### src/rtl/control_sequencer.sv
// control_sequencer: multi-cycle instruction control unit.
// Walks each instruction through fetch (T0-T2) and execute (T3-T6),
// producing one-hot bus-source selects, register load enables and the
// ALU operation for the datapath.
//
// state  | meaning
// -------+-------------------------------------------------------------
// IDLE   | waiting for start; all bus controls inactive
// T0     | PC -> bus, load MAR, compute PC+1 into Z
// T1     | Zlow -> PC, memory read; MDR loads when mem_rdy is high
// T2     | MDR -> IR; undefined ops and HALT finish here
// T3     | Rb -> bus, load Y
// T4     | Rc -> bus, ALU computes op into Z
// T5     | Zlow -> Ra (or LO for the two long-result ops)
// T6     | Zhigh -> HI (long-result ops only)
// HALT   | stopped until reset
module control_sequencer (
    input  logic        clk,
    input  logic        clr,
    input  logic        start,
    input  logic        run,
    input  logic        mem_rdy,
    input  logic [31:0] ir_in,
    output logic [31:0] out_sel,
    output logic [31:0] in_en,
    output logic [5:0]  alu_sel,
    output logic        read,
    output logic        done,
    output logic        illegal,
    output logic        halted
);

    // Bus / register bit positions in out_sel and in_en
    localparam int BIT_HI    = 16;
    localparam int BIT_LO    = 17;
    localparam int BIT_ZHIGH = 18;
    localparam int BIT_ZLOW  = 19;
    localparam int BIT_PC    = 20;
    localparam int BIT_IR    = 21;
    localparam int BIT_MDR   = 22;
    localparam int BIT_MAR   = 23;
    localparam int BIT_Y     = 24;

    localparam logic [5:0] ALU_INC_PC = 6'h20;

    typedef enum logic [3:0] {
        S_IDLE = 4'd0,
        S_T0   = 4'd1,
        S_T1   = 4'd2,
        S_T2   = 4'd3,
        S_T3   = 4'd4,
        S_T4   = 4'd5,
        S_T5   = 4'd6,
        S_T6   = 4'd7,
        S_HALT = 4'd8
    } state_t;

    state_t      r_state;
    state_t      w_next;
    logic        r_illegal;

    logic [4:0]  w_op;
    logic [3:0]  w_ra;
    logic [3:0]  w_rb;
    logic [3:0]  w_rc;
    logic        w_op_undef;
    logic        w_op_halt;
    logic        w_op_long;
    logic        w_unused_ir;

    assign w_op = ir_in[31:27];
    assign w_ra = ir_in[26:23];
    assign w_rb = ir_in[22:19];
    assign w_rc = ir_in[18:15];

    // Low IR bits carry immediates the sequencer never looks at
    assign w_unused_ir = ^ir_in[14:0];

    // Opcode classes: 0x10-0x1E undefined, 0x1F halt, 0x0E/0x0F produce a
    // 64-bit result that needs the extra HI write-back cycle
    assign w_op_undef = (w_op >= 5'h10) && (w_op <= 5'h1E);
    assign w_op_halt  = (w_op == 5'h1F);
    assign w_op_long  = (w_op == 5'h0E) || (w_op == 5'h0F);

    // State register; reset drops straight back to IDLE
    always_ff @(posedge clk or negedge clr) begin
        if (!clr) begin
            r_state <= S_IDLE;
        end else begin
            r_state <= w_next;
        end
    end

    // Sticky undefined-opcode flag, set on leaving T2 with a bad op
    always_ff @(posedge clk or negedge clr) begin
        if (!clr) begin
            r_illegal <= 1'b0;
        end else if ((r_state == S_T2) && w_op_undef) begin
            r_illegal <= 1'b1;
        end
    end

    // Next-state and Moore-style control decode (only MDR load sees mem_rdy)
    always_comb begin
        w_next  = r_state;
        out_sel = '0;
        in_en   = '0;
        alu_sel = '0;
        read    = 1'b0;
        done    = 1'b0;

        case (r_state)
            S_IDLE: begin
                if (start) begin
                    w_next = S_T0;
                end
            end

            S_T0: begin
                out_sel[BIT_PC]   = 1'b1;
                in_en[BIT_MAR]    = 1'b1;
                in_en[BIT_ZLOW]   = 1'b1;
                alu_sel           = ALU_INC_PC;
                w_next            = S_T1;
            end

            S_T1: begin
                out_sel[BIT_ZLOW] = 1'b1;
                in_en[BIT_PC]     = 1'b1;
                read              = 1'b1;
                if (mem_rdy) begin
                    in_en[BIT_MDR] = 1'b1;
                    w_next         = S_T2;
                end
            end

            S_T2: begin
                out_sel[BIT_MDR]  = 1'b1;
                in_en[BIT_IR]     = 1'b1;
                if (w_op_halt) begin
                    done   = 1'b1;
                    w_next = S_HALT;
                end else if (w_op_undef) begin
                    done   = 1'b1;
                    w_next = run ? S_T0 : S_IDLE;
                end else begin
                    w_next = S_T3;
                end
            end

            S_T3: begin
                out_sel       = 32'd1 << w_rb;
                in_en[BIT_Y]  = 1'b1;
                w_next        = S_T4;
            end

            S_T4: begin
                out_sel             = 32'd1 << w_rc;
                in_en[BIT_ZLOW]     = 1'b1;
                in_en[BIT_ZHIGH]    = 1'b1;
                alu_sel             = {1'b0, w_op};
                w_next              = S_T5;
            end

            S_T5: begin
                out_sel[BIT_ZLOW] = 1'b1;
                if (w_op_long) begin
                    in_en[BIT_LO] = 1'b1;
                    w_next        = S_T6;
                end else begin
                    in_en  = 32'd1 << w_ra;
                    done   = 1'b1;
                    w_next = run ? S_T0 : S_IDLE;
                end
            end

            S_T6: begin
                out_sel[BIT_ZHIGH] = 1'b1;
                in_en[BIT_HI]      = 1'b1;
                done               = 1'b1;
                w_next             = run ? S_T0 : S_IDLE;
            end

            S_HALT: begin
                w_next = S_HALT;
            end

            default: begin
                w_next = S_IDLE;
            end
        endcase
    end

    assign illegal = r_illegal;
    assign halted  = (r_state == S_HALT);

endmodule
### config.mk
export PLATFORM = ihp-sg13g2
export DESIGN_NAME = control_sequencer
export DESIGN_NICKNAME = d
export VERILOG_FILES = /design/src/rtl/control_sequencer.sv
export SDC_FILE = /design/constraint.sdc
export NUM_CORES = 1
export LEC_CHECK = 0
export BUFFER_PORTS_ARGS = -buffer_cell sg13g2_buf_2
export CORE_MARGIN = 20
export CORE_UTILIZATION = 35
export CTS_BUF_LIST = sg13g2_buf_4
export CTS_CLUSTER_SIZE = 6
export DETAILED_ROUTE_END_ITERATION = 6
export PLACE_DENSITY_LB_ADDON = 0.25
export SLEW_MARGIN = 30
export SYNTH_ARGS = -nofsm -noshare
export SYNTH_HDL_FRONTEND = slang
export SYNTH_SLANG_ARGS = --single-unit
### constraint.sdc
create_clock -name clk -period 1.38 [get_ports clk]
set_input_delay 0.414 -clock clk [delete_from_list [all_inputs] [get_ports clk]]
set_output_delay 0.414 -clock clk [all_outputs]
set_load 0.03 [all_outputs]
### ihp-sg13g2_excerpts/config.mk
# Excerpt of ihp-sg13g2/config.mk
# A value set with ?= is a default, which the design's own settings replace.
export DONT_USE_CELLS += \
sg13g2_lgcp_1 \
sg13g2_sighold \
sg13g2_slgcp_1 \
sg13g2_dfrbp_2
export IO_PLACER_V ?= Metal2
export IO_PLACER_H ?= Metal3
export CORE_MARGIN ?= 17.5
export PLACE_DENSITY ?= 0.65
export MIN_ROUTING_LAYER    ?= Metal2
export MAX_ROUTING_LAYER    ?= Metal5
### ihp-sg13g2_excerpts/tech.lef
# Excerpt of ihp-sg13g2/lef/sg13g2_tech.lef
LAYER Metal2
  TYPE ROUTING ;
  DIRECTION VERTICAL ;
  PITCH 0.48 ;
  WIDTH 0.20 ;
END Metal2
LAYER Metal3
  TYPE ROUTING ;
  DIRECTION HORIZONTAL ;
  PITCH 0.42 ;
  WIDTH 0.20 ;
END Metal3
LAYER Metal4
  TYPE ROUTING ;
  DIRECTION VERTICAL ;
  PITCH 0.48 ;
  WIDTH 0.20 ;
END Metal4
LAYER Metal5
  TYPE ROUTING ;
  DIRECTION HORIZONTAL ;
  PITCH 0.42 ;
  WIDTH 0.20 ;
END Metal5
# Excerpt of ihp-sg13g2/lef/sg13g2_stdcell.lef
SITE CoreSite
  CLASS CORE ;
  SIZE 0.48 BY 3.78 ;
END CoreSite
### ihp-sg13g2_excerpts/setRC.tcl
# Excerpt of ihp-sg13g2/setRC.tcl
# Resistance in kohm and capacitance in pF, per um of wire. Final timing uses extracted values instead.
set_layer_rc -layer Metal2 -resistance 2.53519E-03 -capacitance 1.69121E-04
set_layer_rc -layer Metal3 -resistance 1.54329E-03 -capacitance 1.82832E-04
set_layer_rc -layer Metal4 -resistance 6.31424E-04 -capacitance 1.66454E-04
set_layer_rc -layer Metal5 -resistance 6.84051E-04 -capacitance 8.57431E-05
set_wire_rc -signal -resistance 2.07259E-03 -capacitance 1.73072E-04
set_wire_rc -clock -resistance 2.48603E-03 -capacitance 1.44812E-04
### ihp-sg13g2_excerpts/cells.lib
/* An excerpt, not the whole library; the values are those that the flow read. It holds, for a
   selection of cell families, the type with the most instances after synthesis of run 1. Some cells
   of the worst setup path after synthesis of run 1 are included. Delay tables are given for some
   arcs of that path, cut to the rows and columns near its slews and loads. The other tables are
   samples, cut to their first index points. Everything else is left out. */
/* ihp-sg13g2/lib/sg13g2_stdcell_typ_1p20V_25C.lib */
library (sg13g2_stdcell_typ_1p20V_25C) {
  delay_model : table_lookup;
  capacitive_load_unit (1,pf);
  leakage_power_unit : "1pW";
  time_unit : "1ns";
  voltage_unit : "1V";
  nom_temperature : 25;
  nom_voltage : 1.2;
  operating_conditions (sg13g2_stdcell_typ_1p20V_25C) {
    process : 1;
    temperature : 25;
    voltage : 1.2;
  }
  power_lut_template (POWER_7x7ds1) {
    variable_1 : input_transition_time;
    variable_2 : total_output_net_capacitance;
  }
  lu_table_template (TIMING_DELAY_7x7ds1) {
    variable_1 : input_net_transition;
    variable_2 : total_output_net_capacitance;
  }
  cell (sg13g2_buf_1) {
    area : 7.2576;
    cell_leakage_power : 110.317;
    pin (X) {
      direction : "output";
      function : "A";
      max_capacitance : 0.3;
      internal_power () {
        related_pin : "A";
        rise_power (POWER_7x7ds1) {
          index_1 ("0.0186, 0.0966");
          index_2 ("0.001, 0.0234, 0.039");
          values ( \
            "0.00571442, 0.00612442, 0.00611389", \
            "0.00544305, 0.00577911, 0.00585591" \
          );
        }
      }
    }
    pin (A) {
      direction : "input";
      capacitance : 0.00226339;
    }
  }
  cell (sg13g2_buf_8) {
    area : 23.5872;
    pin (X) {
      direction : "output";
      function : "A";
      max_capacitance : 2.4;
      timing () {
        related_pin : "A";
        timing_sense : positive_unate;
        timing_type : combinational;
        cell_fall (TIMING_DELAY_7x7ds1) {
          index_1 ("0.0186, 0.0966");
          index_2 ("0.001, 0.1872");
          values ( \
            "0.0630408, 0.128584", \
            "0.100198, 0.166951" \
          );
        }
      }
    }
    pin (A) {
      direction : "input";
      capacitance : 0.00856578;
    }
  }
  cell (sg13g2_dfrbpq_1) {
    area : 48.9888;
    pin (Q) {
      direction : "output";
      function : "IQ";
      max_capacitance : 0.3;
      timing () {
        related_pin : "CLK";
        timing_sense : non_unate;
        timing_type : rising_edge;
        cell_fall (TIMING_DELAY_7x7ds1) {
          index_1 ("0.0186, 0.0966");
          index_2 ("0.001, 0.0234, 0.039");
          values ( \
            "0.154285, 0.209118, 0.243731", \
            "0.191894, 0.246853, 0.281603" \
          );
        }
      }
    }
    pin (CLK) {
      direction : "input";
      capacitance : 0.00276968;
    }
    pin (D) {
      direction : "input";
      capacitance : 0.00141962;
    }
    pin (RESET_B) {
      direction : "input";
      capacitance : 0.00508666;
    }
    ff (IQ,IQN) {
      clear : "RESET_B'";
      clocked_on : "CLK";
      next_state : "D";
    }
  }
  cell (sg13g2_nand2b_2) {
    area : 14.5152;
    pin (Y) {
      direction : "output";
      function : "!(!A_N*B)";
      max_capacitance : 0.6;
      timing () {
        related_pin : "A_N";
        timing_sense : positive_unate;
        timing_type : combinational;
        cell_fall (TIMING_DELAY_7x7ds1) {
          index_1 ("0.0186, 0.0966");
          index_2 ("0.001, 0.0468");
          values ( \
            "0.0842136, 0.188233", \
            "0.122387, 0.226631" \
          );
        }
      }
    }
    pin (A_N) {
      direction : "input";
      capacitance : 0.00219968;
    }
    pin (B) {
      direction : "input";
      capacitance : 0.00561566;
    }
  }
  cell (sg13g2_nor2_1) {
    area : 7.2576;
    cell_leakage_power : 82.9235;
    pin (Y) {
      direction : "output";
      function : "!(A+B)";
      max_capacitance : 0.3;
    }
    pin (A) {
      direction : "input";
      capacitance : 0.00304068;
    }
    pin (B) {
      direction : "input";
      capacitance : 0.00291906;
    }
  }
  cell (sg13g2_o21ai_1) {
    area : 9.072;
    cell_leakage_power : 126.64;
    pin (Y) {
      direction : "output";
      function : "!((A1+A2)*B1)";
      max_capacitance : 0.3;
      timing () {
        related_pin : "A2";
        timing_sense : negative_unate;
        timing_type : combinational;
        cell_rise (TIMING_DELAY_7x7ds1) {
          index_1 ("0.0966, 0.174");
          index_2 ("0.0234, 0.039, 0.0648");
          values ( \
            "0.251992, 0.359716, 0.537206", \
            "0.286795, 0.394957, 0.572486" \
          );
        }
      }
    }
    pin (A1) {
      direction : "input";
      capacitance : 0.00337155;
    }
    pin (A2) {
      direction : "input";
      capacitance : 0.0033406;
    }
    pin (B1) {
      direction : "input";
      capacitance : 0.00320963;
    }
  }
}
# Use of the excerpt's cells after synthesis of run 1
# synth_cell_usage
cell_type,count,total_area_um2
buf_1,25,181.4
o21ai_1,20,181.4
nor2_1,19,137.9
dfrbpq_1,5,244.9
buf_8,3,70.8
nand2b_2,1,14.5
types not in the excerpt (21),88,831.0
all cells,161,1662.0

# Cell delays on the worst setup path before layout of run 1
# Ideal clock, no wire load.
# synth_path_start
path_kind,register -> output
launch_clock_arrival_ns,0.0000
# synth_arcs
cell_type,arc,edge_in_out,input_transition_ns,load_cap_pF,arc_delay_ns,out_arrival_ns
dfrbpq_1,CLK to Q,rise to fall,0.0000,0.0084,0.1635,0.1635
buf_8,A to X,fall to fall,0.0358,0.0289,0.0811,0.2446
nand2b_2,A_N to Y,fall to fall,0.0269,0.0084,0.1052,0.3497
buf_8,A to X,fall to fall,0.0411,0.0310,0.0844,0.4341
nor3_2,C to Y,fall to rise,0.0278,0.0362,0.2088,0.6429
nand3b_1,B to Y,rise to fall,0.2597,0.0126,0.2020,0.8449
o21ai_1,A2 to Y,fall to rise,0.1549,0.0300,0.3239,1.1688
# synth_capture
arrival_ns,1.1688
required_time_ns,0.9660
path_slack_ns,-0.2028

==> flow_metrics.py, run 1 <==
metrics = {
    "logic_synthesis": {
        "netlist_top_cells_count": "buf_1, o21ai_1, nor2_1",
        "ys.flop_type": "dfrbpq_1",
        "syn_avg_cell_area_um2": 10.3,
        "ys_types": 27,
        "netlist.area_leader.share_pct": 14.7,
        "netlist_instances": 161,
        "syn_area_mm2": 0.00166,
        "ys_ff_latch": 5,
        "synth_top_area_cell": "dfrbpq_1",
        "synth_most_common_cell": "buf_1",
        "synth_area_leaders": "dfrbpq_1, buf_1, o21ai_1, nor2_1, nand2_1",
        "ys_seq_area_share_pct": 14.7,
        "yosysWarnings": 1,
    },
    "pwr": {
        "p_leak_uw": 0.108,
        "vdd_drop_max_mv": 6.53,
        "power_density_mw_per_mm2": 426,
    },
    "cells_and_area": {
        "antenna_cells": 0,
        "finalNetCount": 323,
        "drive_above_1_share_pct": 45.6,
        "num-fill-cells": 215,
        "multi_input_area_mm2": 0.00123,
        "register_area_um2": 249,
        "fin_cells": 285,
        "area_growth_pct": 93.6,
    },
    "placed_design": {
        "hpwl_um": 5210,
        "numPortBuffers": 76,
        "routabilityCongestion": 0.617,
        "dp_cells": 265,
    },
    "routing": {
        "wl_metal2_um": 3620,
        "wl_per_cell_um": 22.8,
        "via_count": 1391,
        "drtIter0Drc": 76,
        "routed-wl-metal3_um": 2760,
        "wl_metal4_um": 113,
        "drc_errors": 0,
        "avgViaCountPerCell": 4.88,
        "first_pass_iters": 4,
        "drt_wl_total_um": 6490,
        "ant_nets": 0,
    },
    "clocking": {
        "root_buffer": "buf_4",
        "path_clk_slew_ns": 0.03,
        "clock_path_buffers": 2,
        "cts_buffers": 3,
        "cts_tree": "built",
        "clk_latency_ns": 0.15,
        "cts-htree-levels": 1,
        "cts.sinks": 5,
    },
    "worst_setup_path": {
        "worstReg2RegEnd": "r_state[1]",
        "crit_type": "input pin to output port",
        "r2r_start": "r_state[0]",
        "r2r_slack_ns": 0.38,
        "critPathCaptureType": "output port",
        "worst_ep_required_time_ns": 0.97,
        "arrival_ns": 1.17,
        "endpoint": "in_en[4]",
        "critPathMaxFanout": 4,
        "cp-start-kind": "input pin",
        "rr_worst_depth": 7,
        "setup.worst_path.start": "ir_in[29]",
    },
    "die": {
        "dieArea_mm2": 0.0119,
        "die_h_um": 109,
        "coreArea_mm2": 0.00441,
        "start_util_pct": 37.7,
        "n_tap_cell": 0,
        "std_cell_rows": 17,
        "die_x_um": 109,
        "ios": 111,
    },
    "flow_run": {
        "drv_cap": 0,
    },
    "global_route": {
        "antenna_found_initial": 0,
        "grt_pass1_vias": 1413,
        "grt_max_degree": 9,
        "grt_pass1_wl_um": 9670,
        "grt_overflow_total": 0,
        "grt.total_usage_pct": 7.33,
    },
    "sta": {
        "finalCritPeriodShare_pct": 115,
        "drv_fanout": 0,
        "fin_skew_ns": 0.000281,
        "finalSetupViolations": 41,
        "worst_hold_slack_ns": 0.283,
        "finalMaxSlewViolations": 0,
        "fmax_mhz": 633,
        "relSlewSlack_pct": 91.5,
        "grt_setup_unrepaired": "true",
        "tightest_slew_ns": 0.214,
        "timing.final.hold_violations": 0,
        "period_needed_ns": 1.58,
        "fin_ws_ns": -0.200,
    },
    "min_path": {
        "hp-class": "register to register",
    },
    "outcome": {
        "status": "finished, violations left",
        "violations": "setup timing",
    },
}
## registers in the layout, indices dropped and copies added, names as in the netlist
signal   count
r_state      4
illegal      1
## where the power goes
part / switching, uW / internal [uW] / total (uW)
Clock: 36.4 / 81.2 / 118
Combinational: 577 / 387 / 964
Sequential: 28.3 / 260 / 288
## worst max-delay path, stage by stage
cell and delay [ns]:
buf_16 0.06, nand3_1 0.06, buf_2 0.09, nor2_2 0.05
or4_2 0.28, nor3_2 0.11, buf_8 0.11
## layer usage
metal	part of all wire, %	track usage [%]
Metal5	0	0
Metal3	43	10.8
Metal4	1.7	0
Metal2	56	19.6
## layout by cell type, fill, tap and decap left out
master	netlist	final
and2_1	8	8
nand3_1	3	3
buf_16	0	2
nand2_2	0	1
inv_1	7	8
nor2_1	19	5
nor3_2	2	6
tielo	1	19
a21oi_1	2	2
or4_2	1	1
nor2b_2	0	4
nand4_1	7	7
nand2b_2	1	2
buf_2	0	59
nor2_2	1	15
o21ai_1	20	20
buf_1	25	39
a21o_1	3	3
nand3b_1	2	2
dfrbpq_1	5	3
buf_4	1	17
nor4_1	5	3
nand2b_1	8	7
nor2b_1	7	3
buf_8	3	17
or2_2	1	1
or2_1	3	3
dfrbpq_2	0	2
nor4_2	1	3
or3_1	2	2
nor3_1	6	2
nand2_1	17	16
## area by class of cell
type / count / share of cell area (%)
Clock buffer: 3 / 1.35
Clock inverter: 1 / 0.169
Inverter: 7 / 1.18
Multi-Input combinational cell: 119 / 38.2
Sequential cell: 5 / 7.73
Tie cell: 19 / 4.29
Timing Repair Buffer: 131 / 47.0
## worst min path at each step
stage | slack (ns) | from | endpoint | cells past startpoint
global placement | 0.27 | illegal | illegal | 2
global route | 0.31 | illegal | illegal | 2
finish | 0.28 | illegal | illegal | 2
CTS | 0.29 | illegal | illegal | 2
floorplan | 0.31 | r_state[3] | r_state[2] | 2
detailed placement | 0.28 | illegal | illegal | 2
## cells by family (layout without fill, tap and decap cells)
group / count (synthesis) / count (layout) / synth area share [%]
compound gates: 25 / 25 / 14.3
other cells: 1 / 19 / 0.437
flops: 5 / 5 / 14.7
simple gates: 94 / 94 / 52.2
buf+inv: 36 / 142 / 18.3
## timing repair
action / in CTS / in global routing
hold buffers: 0 / 0
resized for setup: 54 / 10
pin swaps: 17 / 9
cloned: 0 / 0
setup endpoints to repair: 45 / 53
setup buffers: 21 / 3
## per-stage QoR
stage / setup TNS [ns] / util (%) / worst slack, ns / power [uW] / area (um^2)
floorplan: -2.60 / - / -0.202 / 884 / 1850
global route: -7.71 / 72.9 / -0.247 / 1460 / 3220
finish: -4.89 / 72.9 / -0.200 / 1370 / 3220
CTS: -4.56 / 71.9 / -0.139 / 1350 / 3170
detailed placement: -4.25 / 58.5 / -0.249 / 1110 / 2580
global placement: -3.73 / 58.5 / -0.217 / 1110 / 2580
Power figures use the tool's default switching activity.
==> run 2: changes to the inputs <==
==> constraint.sdc (replaced) <==
create_clock -name clk -period 1.95 [get_ports clk]
set_input_delay 0.585 -clock clk [delete_from_list [all_inputs] [get_ports clk]]
set_output_delay 0.585 -clock clk [all_outputs]
set_load 0.03 [all_outputs]
==> flow_metrics.py, run 2 (same netlist as run 1, synthesis figures left out) <==
metrics = {
    "outcome": {
        "status": "finished clean",
    },
    "routing": {
        "top_layer": "Metal4",
        "wl_metal2_um": 3340,
        "drt_wl_total_um": 5540,
        "first_pass_iters": 4,
        "wl_per_cell_um": 22.9,
        "drc_errors": 0,
        "drtIter0Drc": 50,
        "avgViaCountPerCell": 4.88,
        "routed-wl-metal3_um": 2130,
        "wl_metal4_um": 76,
        "via_count": 1180,
        "ant_nets": 0,
    },
    "die": {
        "die_x_um": 109,
        "dieArea_mm2": 0.0119,
        "n_tap_cell": 0,
        "ios": 111,
        "start_util_pct": 37.7,
        "coreArea_mm2": 0.00441,
        "die_h_um": 109,
        "std_cell_rows": 17,
    },
    "sta": {
        "finalMaxSlewViolations": 0,
        "fmax_mhz": 539,
        "fin_skew_ns": 0.00118,
        "tns_ns": 0,
        "timing.final.hold_violations": 0,
        "drv_fanout": 0,
        "period_needed_ns": 1.86,
        "tightest_slew_ns": 0.237,
        "grt_setup_unrepaired": "false",
        "relSlewSlack_pct": 90.6,
        "finalSetupViolations": 0,
        "fin_ws_ns": 0.0945,
        "finalCritPeriodShare_pct": 95.2,
    },
    "placed_design": {
        "dp_cells": 238,
        "numPortBuffers": 76,
        "dp_slack_ns": 0.0778,
        "hpwl_um": 5000,
        "routabilityCongestion": 0.599,
    },
    "worst_setup_path": {
        "worstReg2RegEnd": "r_state[3]",
        "endpoint": "in_en[2]",
        "worst_ep_required_time_ns": 1.36,
        "setup.worst_path.start": "ir_in[29]",
        "critPathMaxFanout": 4,
        "r2r_start": "r_state[0]",
        "arrival_ns": 1.27,
        "r2r_slack_ns": 0.98,
        "cp-start-kind": "input pin",
        "critPathCaptureType": "output port",
        "rr_worst_depth": 4,
        "crit_type": "input pin to output port",
    },
    "pwr": {
        "p_leak_uw": 0.137,
        "power_density_mw_per_mm2": 352,
        "vdd_drop_max_mv": 1.90,
    },
    "cells_and_area": {
        "fin_cells": 242,
        "fin_util_pct": 53.6,
        "antenna_cells": 0,
        "multi_input_area_mm2": 0.00112,
        "largest_reg_flops": 4,
        "area_growth_pct": 42.2,
        "drive_above_1_share_pct": 36.4,
        "final_cell_mix": "buf_2, o21ai_1, nor2_1, tielo, nand2_1",
        "num-fill-cells": 288,
        "largest_register": "r_state",
        "register_area_um2": 245,
        "finalNetCount": 280,
        "final_common_cell": "buf_2",
    },
    "clocking": {
        "path_clk_slew_ns": 0.03,
        "root_buffer": "buf_4",
        "clock_path_buffers": 2,
        "post-cts-setup-buffer-count": 0,
        "cts-htree-levels": 1,
        "cts_buffers": 3,
        "cts_tree": "built",
        "clk_latency_ns": 0.16,
        "cts.sinks": 5,
        "holdBufCountCts": 0,
    },
    "global_route": {
        "grt_pass1_vias": 1148,
        "grt_max_degree": 9,
        "antenna_found_initial": 0,
        "grt_pass1_wl_um": 8060,
        "grt.total_usage_pct": 6.16,
        "grt_overflow_total": 0,
    },
    "min_path": {
        "hp-class": "register to register",
    },
    "flow_run": {
        "drv_cap": 0,
    },
}
==> run 2: cell types whose count changed in the layout (fill, tap and decap cells not counted), moves of 2 or more <==
cell | previous run | this run
dfrbpq_1 | 3 | 5
dfrbpq_2 | 2 | 0
buf_4 | 17 | 3
nor3_1 | 2 | 6
buf_16 | 2 | 0
buf_2 | 59 | 77
nor2_2 | 15 | 1
nor3_2 | 6 | 2
buf_1 | 39 | 11
buf_8 | 17 | 0
nor2_1 | 5 | 19
nor2b_1 | 3 | 7
nor2b_2 | 4 | 0
==> run 2: through the flow <==
step	total power [uW]	hold WS (ns)	instance area (um^2)
floorplan	622	0.313	1790
global placement	741	0.269	2300
detailed placement	746	0.272	2300
CTS	832	0.281	2350
global route	884	0.303	2360
finish	831	0.278	2360
==> run 2: critical path: stages <==
cell and delay [ns]:
buf_2 0.06, nand3_1 0.06, nor2_1 0.07, nor4_2 0.21, nor2b_1 0.15, buf_2 0.13
==> run 2: worst min-delay path by stage <==
stage	start	end	slack, ns	cells after the start
after global routing	illegal	illegal	0.30	2
after floorplan	r_state[3]	r_state[2]	0.31	2
after detailed placement	illegal	illegal	0.27	2
after CTS	illegal	illegal	0.28	2
after global placement	illegal	illegal	0.27	2
final	illegal	illegal	0.28	2
==> run 2: final cells by class <==
class | instances | area share, %
inverters | 7 | 1.61
tie cells | 19 | 5.83
repair buffers | 88 | 32.9
clock inverters | 1 | 0.230
clock buffers | 3 | 1.84
multi-input cells | 119 | 47.2
flip-flops and latches | 5 | 10.4
==> run 2: what timing repair did <==
| action | in CTS | in global routing |
|---|---|---|
| setup endpoints to repair | 0 | 10 |
| hold endpoints to repair | 0 | 0 |
| gates resized for setup | 0 | 2 |
==> run 2: power breakdown <==
part / switching, uW / internal [uW] / total (uW)
sequential: 18.0 / 180 / 198
combinational: 366 / 183 / 549
clock: 26.5 / 57.4 / 84.1
==> run 2: layer usage <==
metal   track usage (%)  up-vias
Metal1                -      663
Metal3             8.51       14
Metal2             17.3      503
Metal5                0        -
Metal4                0        0
==> run 3: changes to the inputs <==
--- a/config.mk
+++ b/config.mk
@@ -8,11 +8,10 @@
 export BUFFER_PORTS_ARGS = -buffer_cell sg13g2_buf_2
 export CORE_MARGIN = 20
 export CORE_UTILIZATION = 35
-export CTS_BUF_LIST = sg13g2_buf_4
 export CTS_CLUSTER_SIZE = 6
 export DETAILED_ROUTE_END_ITERATION = 6
 export PLACE_DENSITY_LB_ADDON = 0.25
-export SLEW_MARGIN = 30
+export SLEW_MARGIN = 20
 export SYNTH_ARGS = -nofsm -noshare
 export SYNTH_HDL_FRONTEND = slang
 export SYNTH_SLANG_ARGS = --single-unit
==> flow_metrics.py, run 3 (same netlist as run 1, synthesis figures left out) <==
metrics = {
    "pwr": {
        "switching_share_pct": 50.9,
        "power_switching_uw": 410,
        "comb_power_share_pct": 68.3,
        "power.internal_uw": 394,
        "power_density_mw_per_mm2": 343,
        "sequentialPowerShare_pct": 24.6,
        "p_leak_uw": 0.138,
        "power_uw": 804,
        "p_clk_share_pct": 7.1,
        "vdd_drop_max_mv": 1.90,
    },
    "cells_and_area": {
        "largest_register": "r_state",
        "antenna_cells": 0,
        "drive_above_1_share_pct": 36.4,
        "finalNetCount": 280,
        "register_area_um2": 245,
        "multi_input_area_mm2": 0.00112,
        "final_cell_mix": "buf_2, o21ai_1, nor2_1, tielo, nand2_1",
        "final_common_cell": "buf_2",
        "area_growth_pct": 41.3,
        "fin_cells": 242,
        "largest_reg_flops": 4,
        "num-fill-cells": 292,
    },
    "worst_setup_path": {
        "critPathCaptureType": "output port",
        "r2r_slack_ns": 0.97,
        "rr_worst_depth": 4,
        "setup.worst_path.start": "ir_in[29]",
        "worst_ep_required_time_ns": 1.36,
        "worstReg2RegEnd": "r_state[3]",
        "arrival_ns": 1.27,
        "critPathMaxFanout": 4,
        "r2r_start": "r_state[0]",
        "cp-start-kind": "input pin",
        "crit_type": "input pin to output port",
    },
    "die": {
        "std_cell_rows": 17,
        "dieArea_mm2": 0.0119,
        "die_h_um": 109,
        "die_x_um": 109,
        "ios": 111,
        "n_tap_cell": 0,
        "start_util_pct": 37.7,
        "coreArea_mm2": 0.00441,
    },
    "clocking": {
        "clock_path_buffers": 2,
        "path_clk_slew_ns": 0.04,
        "cts_tree": "built",
        "post-cts-setup-buffer-count": 0,
        "post_cts_resized": 0,
        "cts_buffers": 3,
        "root_buffer": "buf_2",
        "cts.sinks": 5,
        "holdBufCountCts": 0,
        "clk_latency_ns": 0.14,
        "cts-htree-levels": 1,
    },
    "placed_design": {
        "hpwl_um": 5000,
        "dp_cells": 238,
        "numPortBuffers": 76,
        "routabilityCongestion": 0.599,
    },
    "sta": {
        "period_needed_ns": 1.86,
        "tightest_slew_ns": 0.237,
        "tns_ns": 0,
        "drv_fanout": 0,
        "finalCritPeriodShare_pct": 95.3,
        "fmax_mhz": 538,
        "finalMaxSlewViolations": 0,
        "finalSetupViolations": 0,
        "grt_setup_unrepaired": "false",
        "fin_skew_ns": 0.00256,
        "relSlewSlack_pct": 90.5,
        "timing.final.hold_violations": 0,
    },
    "routing": {
        "avgViaCountPerCell": 4.87,
        "ant_nets": 0,
        "wl_per_cell_um": 22.9,
        "top_layer": "Metal4",
        "drtIter0Drc": 77,
        "first_pass_iters": 4,
        "wl_metal2_um": 3370,
        "drt_wl_total_um": 5550,
        "wl_metal4_um": 49,
        "routed-wl-metal3_um": 2130,
        "via_count": 1179,
        "drc_errors": 0,
    },
    "min_path": {
        "min_path_cells": 2,
        "worstHoldStart": "illegal",
        "hp-class": "register to register",
        "min_to": "illegal",
    },
    "global_route": {
        "grt_pass1_vias": 1148,
        "grt_overflow_total": 0,
        "grt_max_degree": 9,
        "antenna_found_initial": 0,
        "grt.total_usage_pct": 6.19,
        "grt_pass1_wl_um": 8090,
    },
    "outcome": {
        "status": "finished clean",
    },
    "flow_run": {
        "drv_cap": 0,
    },
}
==> run 3: cell types whose count changed in the layout (fill, tap and decap cells not counted) <==
cell / delta
buf_2: +3
buf_4: -3
==> run 3: through the flow <==
stage	area, um^2	util [%]	hold WS (ns)	worst slack (ns)
5_1_grt	2350	53.2	0.307	0.00123
4_1_cts	2340	52.9	0.289	0.0736
6_report	2350	53.2	0.281	0.0907
3_3_place_gp	2300	52.2	0.269	0.0710
2_1_floorplan	1790	-	0.313	0.0915
3_5_place_dp	2300	52.2	0.272	0.0778
==> run 3: worst max path at each step <==
stage	end	slack (ns)	cells after the start
after floorplan	in_en[12]	0.09	4
after global placement	in_en[8]	0.07	6
after detailed placement	out_sel[10]	0.08	5
after CTS	out_sel[10]	0.07	5
after global routing	out_sel[5]	0.001	7
final	in_en[2]	0.09	6
==> run 3: cell type report <==
type,count,area share [%]
Multi-Input combinational cell,119,47.5
Timing Repair Buffer,88,33.2
Sequential cell,5,10.4
Tie cell,19,5.87
Inverter,7,1.62
Clock buffer,3,1.16
Clock inverter,1,0.232
==> run 3: critical path, cell delays in order <==
cell and delay, ns:
buf_2 0.06, nand3_1 0.06, nor2_1 0.08, nor4_2 0.21, nor2b_1 0.15, buf_2 0.13
==> run 3: power groups by stage <==
stage / registers [uW] / logic, uW / clock network (uW)
2_1_floorplan: 188 / 434 / 0
3_3_place_gp: 200 / 541 / 0
3_5_place_dp: 200 / 546 / 0
4_1_cts: 198 / 548 / 58.0
5_1_grt: 203 / 593 / 60.8
6_report: 198 / 549 / 56.9
==> run 3: metal layers <==
layer / vias up / GRT usage [%]
Metal5: - / 0
Metal4: 0 / 0
Metal3: 14 / 8.51
Metal2: 503 / 17.5
Metal1: 662 / -
